`src/rtl/mem_pkg.sv`:
```
// Shared encodings for the memory-access stage: RV32I load/store funct3 values,
// FSM states and the access-size / alignment helpers used by decode and extraction.
package mem_pkg;

    localparam logic [2:0] F3_B  = 3'b000;
    localparam logic [2:0] F3_H  = 3'b001;
    localparam logic [2:0] F3_W  = 3'b010;
    localparam logic [2:0] F3_BU = 3'b100;
    localparam logic [2:0] F3_HU = 3'b101;

    typedef enum logic [1:0] {
        IDLE = 2'd0,
        BUSY = 2'd1,
        DONE = 2'd2
    } mem_state_t;

    typedef enum logic [1:0] {
        SZ_BYTE = 2'd0,
        SZ_HALF = 2'd1,
        SZ_WORD = 2'd2
    } access_size_t;

    // Any funct3 that is not a byte or halfword encoding behaves as a word access.
    function automatic access_size_t access_size(input logic [2:0] funct3);
        access_size_t size;
        case (funct3)
            F3_B, F3_BU: size = SZ_BYTE;
            F3_H, F3_HU: size = SZ_HALF;
            default:     size = SZ_WORD;
        endcase
        return size;
    endfunction

    function automatic logic is_aligned(input logic [2:0] funct3, input logic [1:0] lane);
        logic ok;
        case (access_size(funct3))
            SZ_BYTE: ok = 1'b1;
            SZ_HALF: ok = ~lane[0];
            default: ok = (lane == 2'b00);
        endcase
        return ok;
    endfunction

endpackage

```
`src/rtl/mem_access_stage_load_extract.sv`:
```
// Picks the addressed byte or halfword out of a returned RAM word and
// sign- or zero-extends it according to the load funct3.
module load_extract
    import mem_pkg::*;
(
    input  logic [31:0] rdata,
    input  logic [1:0]  lane,
    input  logic [2:0]  funct3,
    output logic [31:0] value
);

    logic [7:0]  byte_s;
    logic [15:0] half_s;

    // Select the byte and halfword addressed by the lane
    always_comb begin
        byte_s = 8'd0;
        half_s = 16'd0;
        case (lane)
            2'd0:    byte_s = rdata[7:0];
            2'd1:    byte_s = rdata[15:8];
            2'd2:    byte_s = rdata[23:16];
            default: byte_s = rdata[31:24];
        endcase
        if (lane[1]) begin
            half_s = rdata[31:16];
        end else begin
            half_s = rdata[15:0];
        end
    end

    // Extend the selected field to 32 bits
    always_comb begin
        value = rdata;
        case (funct3)
            F3_B:    value = {{24{byte_s[7]}}, byte_s};
            F3_BU:   value = {24'd0, byte_s};
            F3_H:    value = {{16{half_s[15]}}, half_s};
            F3_HU:   value = {16'd0, half_s};
            default: value = rdata;
        endcase
    end

endmodule

```
`src/rtl/mem_access_stage.sv`:
```
// Memory-access pipeline stage: issues one request/acknowledge RAM transaction per
// aligned load/store, stalls the pipeline until it completes, and faults misaligned accesses.
module mem_access_stage
    import mem_pkg::*;
#(
    parameter int ADDR_W = 32
) (
    input  logic              clk,
    input  logic              reset_n,
    input  logic              in_valid,
    input  logic              in_mem_read,
    input  logic              in_mem_write,
    input  logic [2:0]        in_funct3,
    input  logic [31:0]       in_alu_rd_result,
    input  logic [31:0]       in_rs2_data,
    output logic              mem_req,
    output logic              mem_we,
    output logic [ADDR_W-1:0] mem_addr,
    output logic [31:0]       mem_wdata,
    output logic [3:0]        mem_wstrb,
    input  logic              mem_ack,
    input  logic [31:0]       mem_rdata,
    output logic [31:0]       ram_data,
    output logic              stall,
    output logic              misaligned_fault
);

    mem_state_t  state_r;
    mem_state_t  state_next_s;

    logic        access_s;
    logic        aligned_s;
    logic        issue_s;
    logic        misaligned_s;
    logic        ack_s;
    logic [31:0] wdata_s;
    logic [3:0]  wstrb_s;
    logic [31:0] load_value_s;

    logic [1:0]  lane_r;
    logic [2:0]  funct3_r;
    logic        is_load_r;

    // Classify the instruction sitting in EX/MEM
    always_comb begin
        access_s     = in_valid & (in_mem_read | in_mem_write);
        aligned_s    = is_aligned(in_funct3, in_alu_rd_result[1:0]);
        issue_s      = (state_r == IDLE) & access_s & aligned_s;
        misaligned_s = (state_r == IDLE) & access_s & ~aligned_s;
        ack_s        = (state_r == BUSY) & mem_ack;
    end

    // Replicate store data across lanes and build the byte strobes
    always_comb begin
        wdata_s = in_rs2_data;
        wstrb_s = 4'b1111;
        case (access_size(in_funct3))
            SZ_BYTE: begin
                wdata_s = {4{in_rs2_data[7:0]}};
                wstrb_s = 4'b0001 << in_alu_rd_result[1:0];
            end
            SZ_HALF: begin
                wdata_s = {2{in_rs2_data[15:0]}};
                if (in_alu_rd_result[1]) begin
                    wstrb_s = 4'b1100;
                end else begin
                    wstrb_s = 4'b0011;
                end
            end
            default: begin
                wdata_s = in_rs2_data;
                wstrb_s = 4'b1111;
            end
        endcase
    end

    load_extract u_load_extract (
        .rdata  (mem_rdata),
        .lane   (lane_r),
        .funct3 (funct3_r),
        .value  (load_value_s)
    );

    // FSM state register
    always_ff @(posedge clk or negedge reset_n) begin
        if (!reset_n) begin
            state_r <= IDLE;
        end else begin
            state_r <= state_next_s;
        end
    end

    // FSM next-state logic; DONE always returns to IDLE so the held instruction is not re-issued
    always_comb begin
        state_next_s = state_r;
        case (state_r)
            IDLE: begin
                if (issue_s) begin
                    state_next_s = BUSY;
                end else begin
                    state_next_s = IDLE;
                end
            end
            BUSY: begin
                if (mem_ack) begin
                    state_next_s = DONE;
                end else begin
                    state_next_s = BUSY;
                end
            end
            DONE:    state_next_s = IDLE;
            default: state_next_s = IDLE;
        endcase
    end

    // FSM output: hold the pipeline from issue until the acknowledge has been taken
    always_comb begin
        if (issue_s || (state_r == BUSY)) begin
            stall = 1'b1;
        end else begin
            stall = 1'b0;
        end
    end

    // Request, write-data and load-result registers
    always_ff @(posedge clk or negedge reset_n) begin
        if (!reset_n) begin
            mem_req          <= 1'b0;
            mem_we           <= 1'b0;
            mem_addr         <= {ADDR_W{1'b0}};
            mem_wdata        <= 32'd0;
            mem_wstrb        <= 4'd0;
            ram_data         <= 32'd0;
            misaligned_fault <= 1'b0;
            lane_r           <= 2'd0;
            funct3_r         <= 3'd0;
            is_load_r        <= 1'b0;
        end else begin
            misaligned_fault <= misaligned_s;
            if (issue_s) begin
                mem_req   <= 1'b1;
                mem_we    <= in_mem_write;
                mem_addr  <= {in_alu_rd_result[ADDR_W-1:2], 2'b00};
                mem_wdata <= wdata_s;
                mem_wstrb <= in_mem_write ? wstrb_s : 4'd0;
                lane_r    <= in_alu_rd_result[1:0];
                funct3_r  <= in_funct3;
                is_load_r <= in_mem_read;
            end else if (ack_s) begin
                mem_req <= 1'b0;
                if (is_load_r) begin
                    ram_data <= load_value_s;
                end
            end
        end
    end

endmodule

```
`config.mk`:
```
export PLATFORM = ihp-sg13g2
export DESIGN_NAME = mem_access_stage
export DESIGN_NICKNAME = d
export VERILOG_FILES = /design/src/rtl/mem_pkg.sv /design/src/rtl/mem_access_stage_load_extract.sv /design/src/rtl/mem_access_stage.sv
export SDC_FILE = /design/constraint.sdc
export NUM_CORES = 1
export LEC_CHECK = 0
export ABC_AREA = 1
export BUFFER_PORTS_ARGS = -buffer_cell sg13g2_buf_2
export CAP_MARGIN = 15
export CORE_AREA = 25 25 190 193
export DETAILED_ROUTE_END_ITERATION = 8
export DIE_AREA = 0 0 215 218
export MAX_ROUTING_LAYER = Metal4
export SYNTH_ARGS = -nofsm -noshare
export SYNTH_HDL_FRONTEND = slang
export SYNTH_SLANG_ARGS = --single-unit
```
`constraint.sdc`:
```
create_clock -name clk -period 1.35 [get_ports clk]
set_clock_uncertainty 0.1 [all_clocks]
set_input_delay 0.27 -clock clk [delete_from_list [all_inputs] [get_ports clk]]
set_output_delay 0.27 -clock clk [all_outputs]
set_load 0.01 [all_outputs]
```
==> results of run 1 <==
## critical path, stage by stage (launching register included)
cell and delay [ns]:
dfrbpq_1 0.17, inv_2 0.03, nand3b_1 0.11, a21oi_2 0.10, nand2_2 0.08, buf_8 0.10, nand2_2 0.03, buf_8 0.07
## cell usage in the layout (no fill, tap or decap)
cell type / instances
a21oi_1: 69
a21oi_2: 1
a221oi_1: 8
a22oi_1: 9
and3_1: 1
buf_1: 50
buf_16: 16
buf_2: 231
buf_4: 13
buf_8: 13
dfrbpq_1: 108
dfrbpq_2: 1
inv_1: 68
inv_2: 2
inv_4: 2
nand2_1: 128
nand2_2: 5
nand3_1: 2
nand3b_1: 1
nor2_1: 55
nor2_2: 3
nor2b_1: 1
nor2b_2: 2
nor3_1: 1
nor3_2: 1
o21ai_1: 92
tielo: 2
## worst paths after layout
path                                               to  slack (ns)  depth (start not counted)
setup reg to reg           misaligned_fault$_DFF_PN0_        0.03                         13
max in group asynchronous    mem_wstrb[1]$_DFFE_PN0P_        0.50                          4
hold reg to reg             mem_wdata[19]$_DFFE_PN0P_        0.19                          2
min in group asynchronous    mem_addr[22]$_DFFE_PN0P_        0.22                          2
setup / recovery                                stall       -0.02                          7
hold / removal                   state_r[0]$_DFF_PN0_        0.03                          2
## timing repair
action                     CTS  global route
setup buffers               18             2
gates resized for setup     18             8
gates cloned                 0             0
setup endpoints to repair    1            69
pin swaps                    3             2
## power breakdown
part / internal, mW / total (mW) / switching [mW]
Combinational: 1.14 / 2.54 / 1.40
Clock: 1.78 / 2.69 / 0.906
Sequential: 5.84 / 6.23 / 0.390
## metal layers
metal,routed length [um],share of wire,vias to the layer above
Metal5,0,0,-
Metal4,97,0.0039,0
Metal3,13000,0.53,26
Metal2,11640,0.47,2131
Metal1,-,-,2590
## state kept, by name, summed over array words and instances (netlist names)
| register | cells |
|---|---|
| mem_wdata | 32 |
| ram_data | 32 |
| mem_addr | 30 |
| mem_wstrb | 4 |
| funct3_r | 3 |
| lane_r | 2 |
| state_r | 2 |
| is_load_r | 1 |
| mem_req | 1 |
| mem_we | 1 |
| misaligned_fault | 1 |
## through the flow
| step | setup TNS [ns] | util | hold WS (ns) | area [um^2] |
|---|---|---|---|---|
| 3_3_place_gp | -0.2089 | 0.4262 | 0.1763 | 11640 |
| 3_5_place_dp | -0.6107 | 0.4265 | 0.1806 | 11640 |
| 4_1_cts | -0.2856 | 0.4633 | 0.01280 | 12650 |
| 6_report | -0.01608 | 0.4633 | 0.02858 | 12650 |
| 2_1_floorplan | 0 | - | 0.1655 | 9335 |
| 5_1_grt | -0.1997 | 0.4633 | 0.007820 | 12650 |
## final cells by class
type	count	area, um^2
multi-input cells	379	3208
tie cells	2	14.52
fillers	1695	14650
inverters	69	390.1
flip-flops and latches	109	5342
repair buffers	306	2930
clock inverters	3	16.33
clock buffers	17	749.3
## logic make-up (layout without fill, tap and decap cells)
kind of cell,Yosys count,in the layout,synth area share
compound gates,179,179,0.1805
other cells,1,2,0.0007781
buf+inv,105,395,0.08540
flops,109,109,0.5725
simple gates,200,200,0.1609
==> impl_metrics.prom, run 1 <==
# TYPE chip_impl_metric gauge
chip_impl_info{name="outcome",value="complete, but fails checks"} 1
chip_impl_info{name="failed_checks",value="fanout limit, setup timing"} 1
chip_impl_metric{name="detail-route-antenna-nets",unit=""} 0
chip_impl_metric{name="clock_tree.buffer_depth",unit=""} 2
chip_impl_info{name="grt_most_used_layer",value="Metal2"} 1
chip_impl_metric{name="vias",unit=""} 4747
chip_impl_metric{name="netlist.area_leader.share",unit=""} 0.5725
chip_impl_metric{name="worst_slack",unit="ns"} -0.01608
chip_impl_metric{name="antenna-diode-count",unit=""} 0
chip_impl_metric{name="report.final.hold_viol_count",unit=""} 0
chip_impl_metric{name="min_period_over_period",unit=""} 1.012
chip_impl_metric{name="path_clk_slew",unit="ns"} 0.03
chip_impl_metric{name="critPathMaxFanout",unit=""} 2
chip_impl_info{name="cts-root-buf",value="buf_8"} 1
chip_impl_metric{name="postCtsHoldBufs",unit=""} 0
chip_impl_metric{name="wl",unit="mm"} 24.73
chip_impl_metric{name="design_power_total",unit="mW"} 11.46
chip_impl_metric{name="grt_overflow",unit=""} 0
chip_impl_metric{name="placementRows",unit=""} 44
chip_impl_metric{name="global_route.usage.metal2",unit=""} 0.1470
chip_impl_metric{name="p_per_area",unit="nW/um^2"} 906.1
chip_impl_metric{name="yosysUniqueCellTypes",unit=""} 23
chip_impl_metric{name="die_height",unit="um"} 218
chip_impl_metric{name="gr_metal4_demand_resource",unit=""} 0
chip_impl_metric{name="total_leakage_power",unit="nW"} 990.3
chip_impl_metric{name="grt_start_max_net_pins",unit=""} 17
chip_impl_metric{name="synthesis.area",unit="um^2"} 9328
chip_impl_info{name="leading_register_cell_type_out_of_synthesis",value="dfrbpq_1"} 1
chip_impl_metric{name="grt_pass1_wl",unit="mm"} 36.11
chip_impl_metric{name="fanout_violations",unit=""} 1
chip_impl_info{name="critPathKind",value="register to primary output"} 1
chip_impl_info{name="worst_hold_startpoint",value="mem_ack"} 1
chip_impl_metric{name="post_drt_via_cell_ratio",unit=""} 5.364
chip_impl_metric{name="drive_gt1_frac",unit=""} 0.3277
chip_impl_info{name="synth.most_common_cell",value="nand2_1"} 1
chip_impl_metric{name="worst_skew_pair.late_latency",unit="ns"} 0.30
chip_impl_metric{name="fp.coreArea",unit="um^2"} 27300
chip_impl_metric{name="sequential_element_share_of_the_synthesized_area",unit=""} 0.5725
chip_impl_info{name="regToRegStartpoint",value="state_r[0]$_DFF_PN0_"} 1
chip_impl_metric{name="finalWeightedCongestion",unit=""} 0.7365
chip_impl_info{name="synthTopCellsByCount",value="130 x nand2_1, 109 x dfrbpq_1, 92 x o21ai_1"} 1
chip_impl_metric{name="area_growth_syn_to_layout",unit="%"} 35.62
chip_impl_metric{name="synth-seq-cells",unit=""} 109
chip_impl_metric{name="nets",unit=""} 989
chip_impl_metric{name="min_period",unit="ns"} 1.366
chip_impl_metric{name="cts_htree_levels",unit=""} 4
chip_impl_info{name="startpoint_of_the_most_critical_setup_path",value="state_r[0]$_DFF_PN0_"} 1
chip_impl_metric{name="avgRoutedWirePerCell",unit="um"} 27.94
chip_impl_metric{name="antenna_found_initial",unit=""} 0
chip_impl_metric{name="start_util",unit=""} 0.3416
chip_impl_metric{name="place_inst",unit=""} 851
chip_impl_metric{name="synth.yosys.warnings",unit=""} 1
chip_impl_metric{name="worst_setup_slack_post_dpl",unit="ns"} -0.08154
chip_impl_metric{name="syn-instance-count",unit=""} 594
chip_impl_info{name="cts_tree",value="built"} 1
chip_impl_metric{name="setup_viol",unit=""} 1
chip_impl_info{name="worst_setup_path_start_kind",value="register"} 1
chip_impl_metric{name="arrival_time_reported_for_the_critical_path_endpoint",unit="ns"} 1.00
chip_impl_metric{name="fp.dieW",unit="um"} 215
chip_impl_info{name="yosys-top-cells-area",value="dfrbpq_1 57%, nand2_1 10%, o21ai_1 8.9%"} 1
chip_impl_metric{name="number_of_cells_in_the_finished_layout_apart_from_fillers",unit=""} 885
chip_impl_info{name="synth_largest_area_cell",value="dfrbpq_1"} 1
chip_impl_metric{name="timing_worst_slew_pin_value",unit="ns"} 0.3953
chip_impl_metric{name="globalRoutemetal3Util",unit=""} 0.1325
chip_impl_metric{name="firstDrtPassIters",unit=""} 4
chip_impl_metric{name="worstPathRequired",unit="ns"} 0.98
chip_impl_metric{name="worst_ir_drop_vdd",unit="V"} 0.01458
chip_impl_info{name="hold_class",value="input pin to register"} 1
chip_impl_metric{name="report.final.slew_viol_count",unit=""} 0
chip_impl_info{name="rsz0062_at_grt",value="true"} 1
chip_impl_metric{name="drt-initial-drc-count",unit=""} 181
chip_impl_metric{name="tapCellCount",unit=""} 0
chip_impl_metric{name="max-cap-violations",unit=""} 0
chip_impl_metric{name="post-dp-hpwl",unit="mm"} 20.81
chip_impl_info{name="critPathCaptureType",value="primary output"} 1
chip_impl_metric{name="syn_avg_cell_area",unit="um^2"} 15.70
chip_impl_metric{name="numClockSinks",unit=""} 109
chip_impl_metric{name="grt.total_usage",unit=""} 0.09616
chip_impl_metric{name="floorplan.io_pins",unit=""} 209
chip_impl_metric{name="number_of_global_route_vias_before_repair",unit=""} 5226
chip_impl_metric{name="max_clock_freq",unit="MHz"} 732.0
chip_impl_metric{name="drcViolationCount",unit=""} 0
chip_impl_metric{name="fp.dieArea",unit="um^2"} 46870
chip_impl_metric{name="numPortBuffers",unit=""} 206
chip_impl_metric{name="worst_slew_margin_rel",unit=""} 0.8423
chip_impl_metric{name="clock_buffers_created_by_tritoncts",unit=""} 17
(Power assumes the default switching activity.)
==> run 2, diff against run 1 <==
--- a/config.mk
+++ b/config.mk
@@ -8,10 +8,13 @@
 export ABC_AREA = 1
 export BUFFER_PORTS_ARGS = -buffer_cell sg13g2_buf_2
 export CAP_MARGIN = 15
+export CELL_PAD_IN_SITES_DETAIL_PLACEMENT = 1
+export CELL_PAD_IN_SITES_GLOBAL_PLACEMENT = 1
 export CORE_AREA = 25 25 190 193
 export DETAILED_ROUTE_END_ITERATION = 8
 export DIE_AREA = 0 0 215 218
 export MAX_ROUTING_LAYER = Metal4
+export PLACE_DENSITY_LB_ADDON = 0.1
 export SYNTH_ARGS = -nofsm -noshare
 export SYNTH_HDL_FRONTEND = slang
 export SYNTH_SLANG_ARGS = --single-unit
==> impl_metrics.prom, run 2 (same netlist as run 1, synthesis figures left out) <==
# TYPE chip_impl_metric gauge
chip_impl_info{name="outcome",value="complete, but fails checks"} 1
chip_impl_info{name="failed_checks",value="fanout limit"} 1
chip_impl_metric{name="clock_buffers_created_by_tritoncts",unit=""} 17
chip_impl_metric{name="antenna_found_initial",unit=""} 0
chip_impl_info{name="hold_class",value="input pin to register"} 1
chip_impl_metric{name="drcViolationCount",unit=""} 0
chip_impl_metric{name="fp.dieW",unit="um"} 215
chip_impl_info{name="rsz0062_at_grt",value="true"} 1
chip_impl_metric{name="worst_slew_margin_rel",unit=""} 0.8618
chip_impl_metric{name="fanout_violations",unit=""} 1
chip_impl_info{name="critPathCaptureType",value="primary output"} 1
chip_impl_metric{name="antenna-diode-count",unit=""} 0
chip_impl_metric{name="placementRows",unit=""} 44
chip_impl_metric{name="numPortBuffers",unit=""} 206
chip_impl_info{name="cts-root-buf",value="buf_8"} 1
chip_impl_metric{name="worst_ir_drop_vdd",unit="V"} 0.03013
chip_impl_metric{name="p_per_area",unit="nW/um^2"} 920.6
chip_impl_metric{name="swShare",unit=""} 0.2385
chip_impl_info{name="grt_most_used_layer",value="Metal2"} 1
chip_impl_metric{name="clock_tree.buffer_depth",unit=""} 2
chip_impl_metric{name="min_period",unit="ns"} 1.328
chip_impl_metric{name="number_of_global_route_vias_before_repair",unit=""} 5389
chip_impl_metric{name="avgRoutedWirePerCell",unit="um"} 30.70
chip_impl_info{name="critical-path-top-delay-family",value="simple AND/OR/NAND/NOR gates"} 1
chip_impl_metric{name="max_clock_freq",unit="MHz"} 752.8
chip_impl_info{name="crit_top_cell",value="nand2_2"} 1
chip_impl_metric{name="area_growth_syn_to_layout",unit="%"} 33.34
chip_impl_metric{name="internal-power",unit="mW"} 8.719
chip_impl_metric{name="worst_skew_pair.late_latency",unit="ns"} 0.31
chip_impl_metric{name="fp.coreArea",unit="um^2"} 27300
chip_impl_metric{name="drive_gt1_frac",unit=""} 0.3071
chip_impl_metric{name="drt-initial-drc-count",unit=""} 207
chip_impl_metric{name="report.final.hold_viol_count",unit=""} 0
chip_impl_metric{name="grt_pass1_wl",unit="mm"} 39.47
chip_impl_metric{name="tapCellCount",unit=""} 0
chip_impl_metric{name="crit_buf_inv",unit=""} 2
chip_impl_info{name="crit_path_cell_trace",value="inv_2 -> nand3b_1 -> a21oi_2 -> nand2_2 -> nand2_2 -> buf_8"} 1
chip_impl_metric{name="report.final.slew_viol_count",unit=""} 0
chip_impl_info{name="critPathKind",value="register to primary output"} 1
chip_impl_metric{name="timing_worst_slew_pin_value",unit="ns"} 0.3465
chip_impl_metric{name="grt_start_max_net_pins",unit=""} 17
chip_impl_metric{name="grt.total_usage",unit=""} 0.1047
chip_impl_metric{name="combinationalPowerShare",unit=""} 0.219
chip_impl_metric{name="finalWeightedCongestion",unit=""} 0.6957
chip_impl_metric{name="floorplan.io_pins",unit=""} 209
chip_impl_metric{name="power_frac_clock",unit=""} 0.237
chip_impl_info{name="mostFrequentLayoutCell",value="buf_2"} 1
chip_impl_metric{name="critPathMaxFanout",unit=""} 3
chip_impl_metric{name="global_route.usage.metal2",unit=""} 0.1858
chip_impl_metric{name="detail-route-antenna-nets",unit=""} 0
chip_impl_metric{name="filler_cell_count",unit=""} 1956
chip_impl_metric{name="place_inst",unit=""} 849
chip_impl_metric{name="post_drt_via_cell_ratio",unit=""} 5.653
chip_impl_metric{name="nets",unit=""} 980
chip_impl_info{name="cts_tree",value="built"} 1
chip_impl_metric{name="worst_path_largest_cell_delay",unit="ns"} 0.17
chip_impl_metric{name="net-switching-power",unit="mW"} 2.730
chip_impl_metric{name="rrSetupSlack",unit="ns"} 0.09
chip_impl_metric{name="fin_util",unit=""} 0.4555
chip_impl_metric{name="total_leakage_power",unit="nW"} 922.8
chip_impl_metric{name="number_of_cells_in_the_finished_layout_apart_from_fillers",unit=""} 876
chip_impl_metric{name="max-cap-violations",unit=""} 0
chip_impl_metric{name="min_period_over_period",unit=""} 0.9840
chip_impl_metric{name="grt_overflow",unit=""} 0
chip_impl_metric{name="power.sequential.fraction",unit=""} 0.544
chip_impl_info{name="worst_setup_path_start_kind",value="register"} 1
chip_impl_metric{name="worstPathRequired",unit="ns"} 0.98
chip_impl_metric{name="vias",unit=""} 4952
chip_impl_metric{name="cts_htree_levels",unit=""} 4
chip_impl_metric{name="globalRoutemetal3Util",unit=""} 0.1233
chip_impl_metric{name="firstDrtPassIters",unit=""} 4
chip_impl_info{name="top_regs",value="mem_wdata: 32 flops, ram_data: 32 flops, mem_addr: 30 flops"} 1
chip_impl_metric{name="numClockSinks",unit=""} 109
chip_impl_metric{name="path_clk_slew",unit="ns"} 0.03
chip_impl_metric{name="start_util",unit=""} 0.3416
chip_impl_metric{name="post-dp-hpwl",unit="mm"} 22.52
chip_impl_info{name="crit_slowest_cell",value="dfrbpq_1"} 1
chip_impl_metric{name="fp.dieArea",unit="um^2"} 46870
chip_impl_metric{name="wl",unit="mm"} 26.89
chip_impl_metric{name="die_height",unit="um"} 218
chip_impl_metric{name="gr_metal4_demand_resource",unit=""} 0.0005562
chip_impl_info{name="most-common-layout-cells",value="225 x buf_2, 128 x nand2_1, 109 x dfrbpq_1, 92 x o21ai_1, 69 x a21oi_1"} 1
chip_impl_metric{name="setup_viol",unit=""} 0
chip_impl_metric{name="arrival_time_reported_for_the_critical_path_endpoint",unit="ns"} 0.96
-- run 2: metrics by stage --
stage	power [mW]	hold slack, ns	TNS [ns]	instance area (um^2)	worst slack (ns)
after floorplan	7.318	0.1655	0	9335	0.08610
after global placement	8.740	0.1769	0	11530	0.03495
after detailed placement	8.818	0.1803	-0.4103	11540	-0.1105
after CTS	11.59	0.01811	-0.006497	12320	-0.006497
after global routing	12.04	0.0003221	-0.1270	12440	-0.08149
final	11.45	0.03474	0	12440	0.02160
-- run 2: worst register-to-register path: cells and delay by family (launching register included) --
kind                   cells  stage delay, ns
AND/OR/NAND/NOR            4            0.43
buffers and inverters      3            0.35
AO/OA/AOI/OAI              1            0.08
flip-flops                 1            0.17
-- run 2: power groups by stage --
stage               Clock (mW)  Combinational (mW)  Sequential [mW]
floorplan                    0               0.926             6.39
global placement             0                2.47             6.27
detailed placement           0                2.54             6.28
CTS                       2.78                2.55             6.26
global route              2.89                2.81             6.33
finish                    2.72                2.50             6.23
-- run 2: metal layers --
metal,vias to the layer above,wire (um)
Metal1,2578,-
Metal2,2333,14670
Metal3,41,12000
Metal4,0,227
Metal5,-,0
-- run 2: timing repair --
action                                  CTS  global route
endpoints found under the hold margin     0             5
hold buffers                              0             5
gates resized for setup                   5             6
setup buffers                             0             3
endpoints found under the setup margin    2            30
pin swaps                                 2             1
gates cloned                              0             0
-- run 2: cell type report --
type / instances / area [um^2] / share of cell area
clock buffers: 17 / 749.3 / 0.06025
repair buffers: 297 / 2731 / 0.2195
inverters: 69 / 386.5 / 0.03107
multi-input cells: 379 / 3201 / 0.2573
tie cells: 2 / 14.52 / 0.001167
clock inverters: 3 / 16.33 / 0.001313
flip-flops and latches: 109 / 5340 / 0.4293
-- run 2: path summary, 6_finish.rpt --
path | depth (start not counted) | end | start
min in group asynchronous | 1 | mem_addr[10]$_DFFE_PN0P_ | reset_n
setup / recovery | 6 | stall | state_r[0]$_DFF_PN0_
hold reg to reg | 2 | mem_addr[21]$_DFFE_PN0P_ | mem_addr[21]$_DFFE_PN0P_
hold / removal | 3 | mem_addr[13]$_DFFE_PN0P_ | in_alu_rd_result[13]
max in group asynchronous | 3 | mem_addr[31]$_DFFE_PN0P_ | reset_n
setup reg to reg | 8 | ram_data[18]$_DFFE_PN0P_ | state_r[1]$_DFF_PN0_
==> run 3, diff against run 2 <==
--- a/config.mk
+++ b/config.mk
@@ -10,9 +10,9 @@
 export CAP_MARGIN = 15
 export CELL_PAD_IN_SITES_DETAIL_PLACEMENT = 1
 export CELL_PAD_IN_SITES_GLOBAL_PLACEMENT = 1
-export CORE_AREA = 25 25 190 193
+export CORE_AREA = 25 25 237 156
 export DETAILED_ROUTE_END_ITERATION = 8
-export DIE_AREA = 0 0 215 218
+export DIE_AREA = 0 0 262 181
 export MAX_ROUTING_LAYER = Metal4
 export PLACE_DENSITY_LB_ADDON = 0.1
 export SYNTH_ARGS = -nofsm -noshare
==> impl_metrics.prom, run 3 (same netlist as run 1, synthesis figures left out) <==
# TYPE chip_impl_metric gauge
chip_impl_metric{name="finalWeightedCongestion",unit=""} 0.7045
chip_impl_metric{name="swShare",unit=""} 0.2448
chip_impl_metric{name="drcViolationCount",unit=""} 0
chip_impl_metric{name="worst_slack",unit="ns"} -0.04135
chip_impl_metric{name="combinationalPowerShare",unit=""} 0.223
chip_impl_info{name="regToRegStartpoint",value="state_r[0]$_DFF_PN0_"} 1
chip_impl_metric{name="total_leakage_power",unit="nW"} 916.1
chip_impl_metric{name="vias",unit=""} 4883
chip_impl_metric{name="worst_slew_margin_rel",unit=""} 0.9099
chip_impl_metric{name="tapCellCount",unit=""} 0
chip_impl_metric{name="grt_overflow",unit=""} 0
chip_impl_metric{name="worst_skew_pair.late_latency",unit="ns"} 0.30
chip_impl_metric{name="power.sequential.fraction",unit=""} 0.542
chip_impl_metric{name="number_of_cells_in_the_finished_layout_apart_from_fillers",unit=""} 874
chip_impl_metric{name="min_period_over_period",unit=""} 1.031
chip_impl_info{name="mostFrequentLayoutCell",value="buf_2"} 1
chip_impl_metric{name="drt-initial-drc-count",unit=""} 179
chip_impl_info{name="hold-path-endpoint",value="mem_addr[29]$_DFFE_PN0P_"} 1
chip_impl_metric{name="fp.coreArea",unit="um^2"} 27140
chip_impl_metric{name="die_height",unit="um"} 181
chip_impl_info{name="crit_slowest_cell",value="dfrbpq_1"} 1
chip_impl_metric{name="timing_worst_slew_pin_value",unit="ns"} 0.2259
chip_impl_metric{name="placementRows",unit=""} 34
chip_impl_metric{name="grt_start_max_net_pins",unit=""} 17
chip_impl_metric{name="avgRoutedWirePerCell",unit="um"} 32.81
chip_impl_metric{name="place_inst",unit=""} 848
chip_impl_info{name="cts-root-buf",value="buf_8"} 1
chip_impl_metric{name="clock_tree.buffer_depth",unit=""} 2
chip_impl_metric{name="min_delay_path_depth",unit=""} 3
chip_impl_metric{name="antenna-diode-count",unit=""} 0
chip_impl_metric{name="path_clk_slew",unit="ns"} 0.03
chip_impl_metric{name="firstDrtPassIters",unit=""} 4
chip_impl_metric{name="min_period",unit="ns"} 1.391
chip_impl_metric{name="routedLengthmetal2",unit="mm"} 14.82
chip_impl_metric{name="numClockSinks",unit=""} 109
chip_impl_info{name="most-common-layout-cells",value="224 x buf_2, 127 x nand2_1, 109 x dfrbpq_1, 92 x o21ai_1, 69 x a21oi_1"} 1
chip_impl_metric{name="place_area",unit="um^2"} 11570
chip_impl_info{name="top_regs",value="mem_wdata: 32 flops, ram_data: 32 flops, mem_addr: 30 flops"} 1
chip_impl_info{name="critical-path-top-delay-family",value="simple AND/OR/NAND/NOR gates"} 1
chip_impl_metric{name="max-cap-violations",unit=""} 0
chip_impl_metric{name="wl",unit="mm"} 28.68
chip_impl_metric{name="arrival_time_reported_for_the_critical_path_endpoint",unit="ns"} 1.02
chip_impl_metric{name="power_frac_clock",unit=""} 0.236
chip_impl_metric{name="hold_ws",unit="ns"} 0.04325
chip_impl_info{name="worst_setup_path_start_kind",value="register"} 1
chip_impl_info{name="end_of_the_worst_register_to_register_path",value="mem_wdata[23]$_DFFE_PN0P_"} 1
chip_impl_info{name="cts_tree",value="built"} 1
chip_impl_metric{name="grt.total_usage",unit=""} 0.1106
chip_impl_metric{name="numPortBuffers",unit=""} 206
chip_impl_metric{name="report.final.hold_viol_count",unit=""} 0
chip_impl_info{name="rsz0062_at_grt",value="true"} 1
chip_impl_metric{name="rrSetupSlack",unit="ns"} 0.08
chip_impl_info{name="outcome",value="complete, but fails checks"} 1
chip_impl_metric{name="wl_metal3",unit="mm"} 13.71
chip_impl_metric{name="net-switching-power",unit="mW"} 2.835
chip_impl_metric{name="detail-route-antenna-nets",unit=""} 0
chip_impl_metric{name="finalSetupTns",unit="ns"} -0.04135
chip_impl_metric{name="worst_path_largest_cell_delay",unit="ns"} 0.17
chip_impl_metric{name="drive_gt1_frac",unit=""} 0.3146
chip_impl_info{name="failed_checks",value="fanout limit, setup timing"} 1
chip_impl_metric{name="area_growth_syn_to_layout",unit="%"} 33.87
chip_impl_metric{name="worst_ir_drop_vdd",unit="V"} 0.01184
chip_impl_metric{name="metal4_length",unit="um"} 145
chip_impl_metric{name="start_util",unit=""} 0.3436
chip_impl_info{name="critPathCaptureType",value="primary output"} 1
chip_impl_metric{name="grt_pass1_wl",unit="mm"} 42.70
chip_impl_metric{name="p_per_area",unit="nW/um^2"} 927.6
chip_impl_metric{name="antenna_found_initial",unit=""} 0
chip_impl_metric{name="internal-power",unit="mW"} 8.746
chip_impl_metric{name="fanout_violations",unit=""} 1
chip_impl_info{name="worst_hold_startpoint",value="in_alu_rd_result[29]"} 1
chip_impl_metric{name="clock_buffers_created_by_tritoncts",unit=""} 17
chip_impl_metric{name="max_clock_freq",unit="MHz"} 718.7
chip_impl_metric{name="post_drt_via_cell_ratio",unit=""} 5.587
chip_impl_metric{name="report.final.slew_viol_count",unit=""} 0
chip_impl_metric{name="fin_area",unit="um^2"} 12490
chip_impl_metric{name="setup_viol",unit=""} 1
chip_impl_metric{name="nets",unit=""} 978
chip_impl_metric{name="worst-r2r-cell-count",unit=""} 9
chip_impl_info{name="critPathKind",value="register to primary output"} 1
chip_impl_info{name="hold_class",value="input pin to register"} 1
chip_impl_metric{name="post-dp-hpwl",unit="mm"} 24.21
chip_impl_metric{name="number_of_global_route_vias_before_repair",unit=""} 5650
chip_impl_metric{name="fp.dieArea",unit="um^2"} 47420
chip_impl_metric{name="worstPathRequired",unit="ns"} 0.98
chip_impl_info{name="crit_path_cell_trace",value="inv_2 -> nand3b_1 -> a21oi_2 -> nand2_2 -> buf_8 -> nand2_2 -> buf_8"} 1
chip_impl_metric{name="critPathMaxFanout",unit=""} 2
chip_impl_metric{name="crit_buf_inv",unit=""} 3
chip_impl_metric{name="floorplan.io_pins",unit=""} 209
chip_impl_metric{name="fp.dieW",unit="um"} 262
chip_impl_metric{name="cts_htree_levels",unit=""} 4
## run 3: layer usage
metal,track usage,part of all wire,vias up
Metal1,-,-,2568
Metal4,0,0.0051,0
Metal3,0.1388,0.48,24
Metal5,-,0,-
Metal2,0.1855,0.52,2291
## run 3: power groups by stage
stage / Combinational [mW] / Sequential (mW) / Clock (mW)
after global routing: 2.89 / 6.38 / 2.89
after detailed placement: 2.60 / 6.32 / 0
after CTS: 2.62 / 6.29 / 2.78
after floorplan: 0.926 / 6.39 / 0
final: 2.58 / 6.27 / 2.73
after global placement: 2.54 / 6.30 / 0
## run 3: metrics by stage
| stage | total power, mW | utilization | worst slack [ns] |
|---|---|---|---|
| 6_report | 11.58 | 0.4600 | -0.04135 |
| 5_1_grt | 12.16 | 0.4600 | -0.1241 |
| 4_1_cts | 11.70 | 0.4576 | -0.07258 |
| 3_5_place_dp | 8.918 | 0.4261 | -0.01502 |
| 3_3_place_gp | 8.840 | 0.4261 | 0.01833 |
| 2_1_floorplan | 7.318 | - | 0.08610 |
## run 3: worst max path at each step
stage | start | endpoint | slack, ns | cells after the start
3_5_place_dp | in_funct3[1] | mem_wdata[16]$_DFFE_PN0P_ | -0.02 | 9
5_1_grt | state_r[0]$_DFF_PN0_ | stall | -0.12 | 7
3_3_place_gp | in_valid | mem_wdata[16]$_DFFE_PN0P_ | 0.02 | 8
6_report | state_r[0]$_DFF_PN0_ | stall | -0.04 | 7
4_1_cts | state_r[0]$_DFF_PN0_ | stall | -0.07 | 7
2_1_floorplan | in_funct3[1] | stall | 0.09 | 8
## run 3: repair_timing
item,CTS,global route
pin swaps,2,3
gates cloned,0,0
hold buffers,0,1
gates resized for setup,9,10
hold endpoints to repair,0,1
endpoints found under the setup margin,1,81
setup buffers,6,1
## run 3: cell type report
| type | instances | area, um^2 |
|---|---|---|
| Tie cell | 2 | 14.52 |
| Multi-Input combinational cell | 379 | 3204 |
| Clock inverter | 3 | 16.33 |
| Sequential cell | 109 | 5340 |
| Fill cell | 1909 | 14660 |
| Timing Repair Buffer | 295 | 2776 |
| Clock buffer | 17 | 749.3 |
| Inverter | 69 | 386.5 |
## run 3: worst reg2reg max path: cells and delay by family (launching register included)
| family | cells | stage delay (ns) |
|---|---|---|
| AND/OR/NAND/NOR | 2 | 0.21 |
| flip-flops | 1 | 0.17 |
| buffers and inverters | 5 | 0.45 |
| AO/OA/AOI/OAI | 2 | 0.20 |
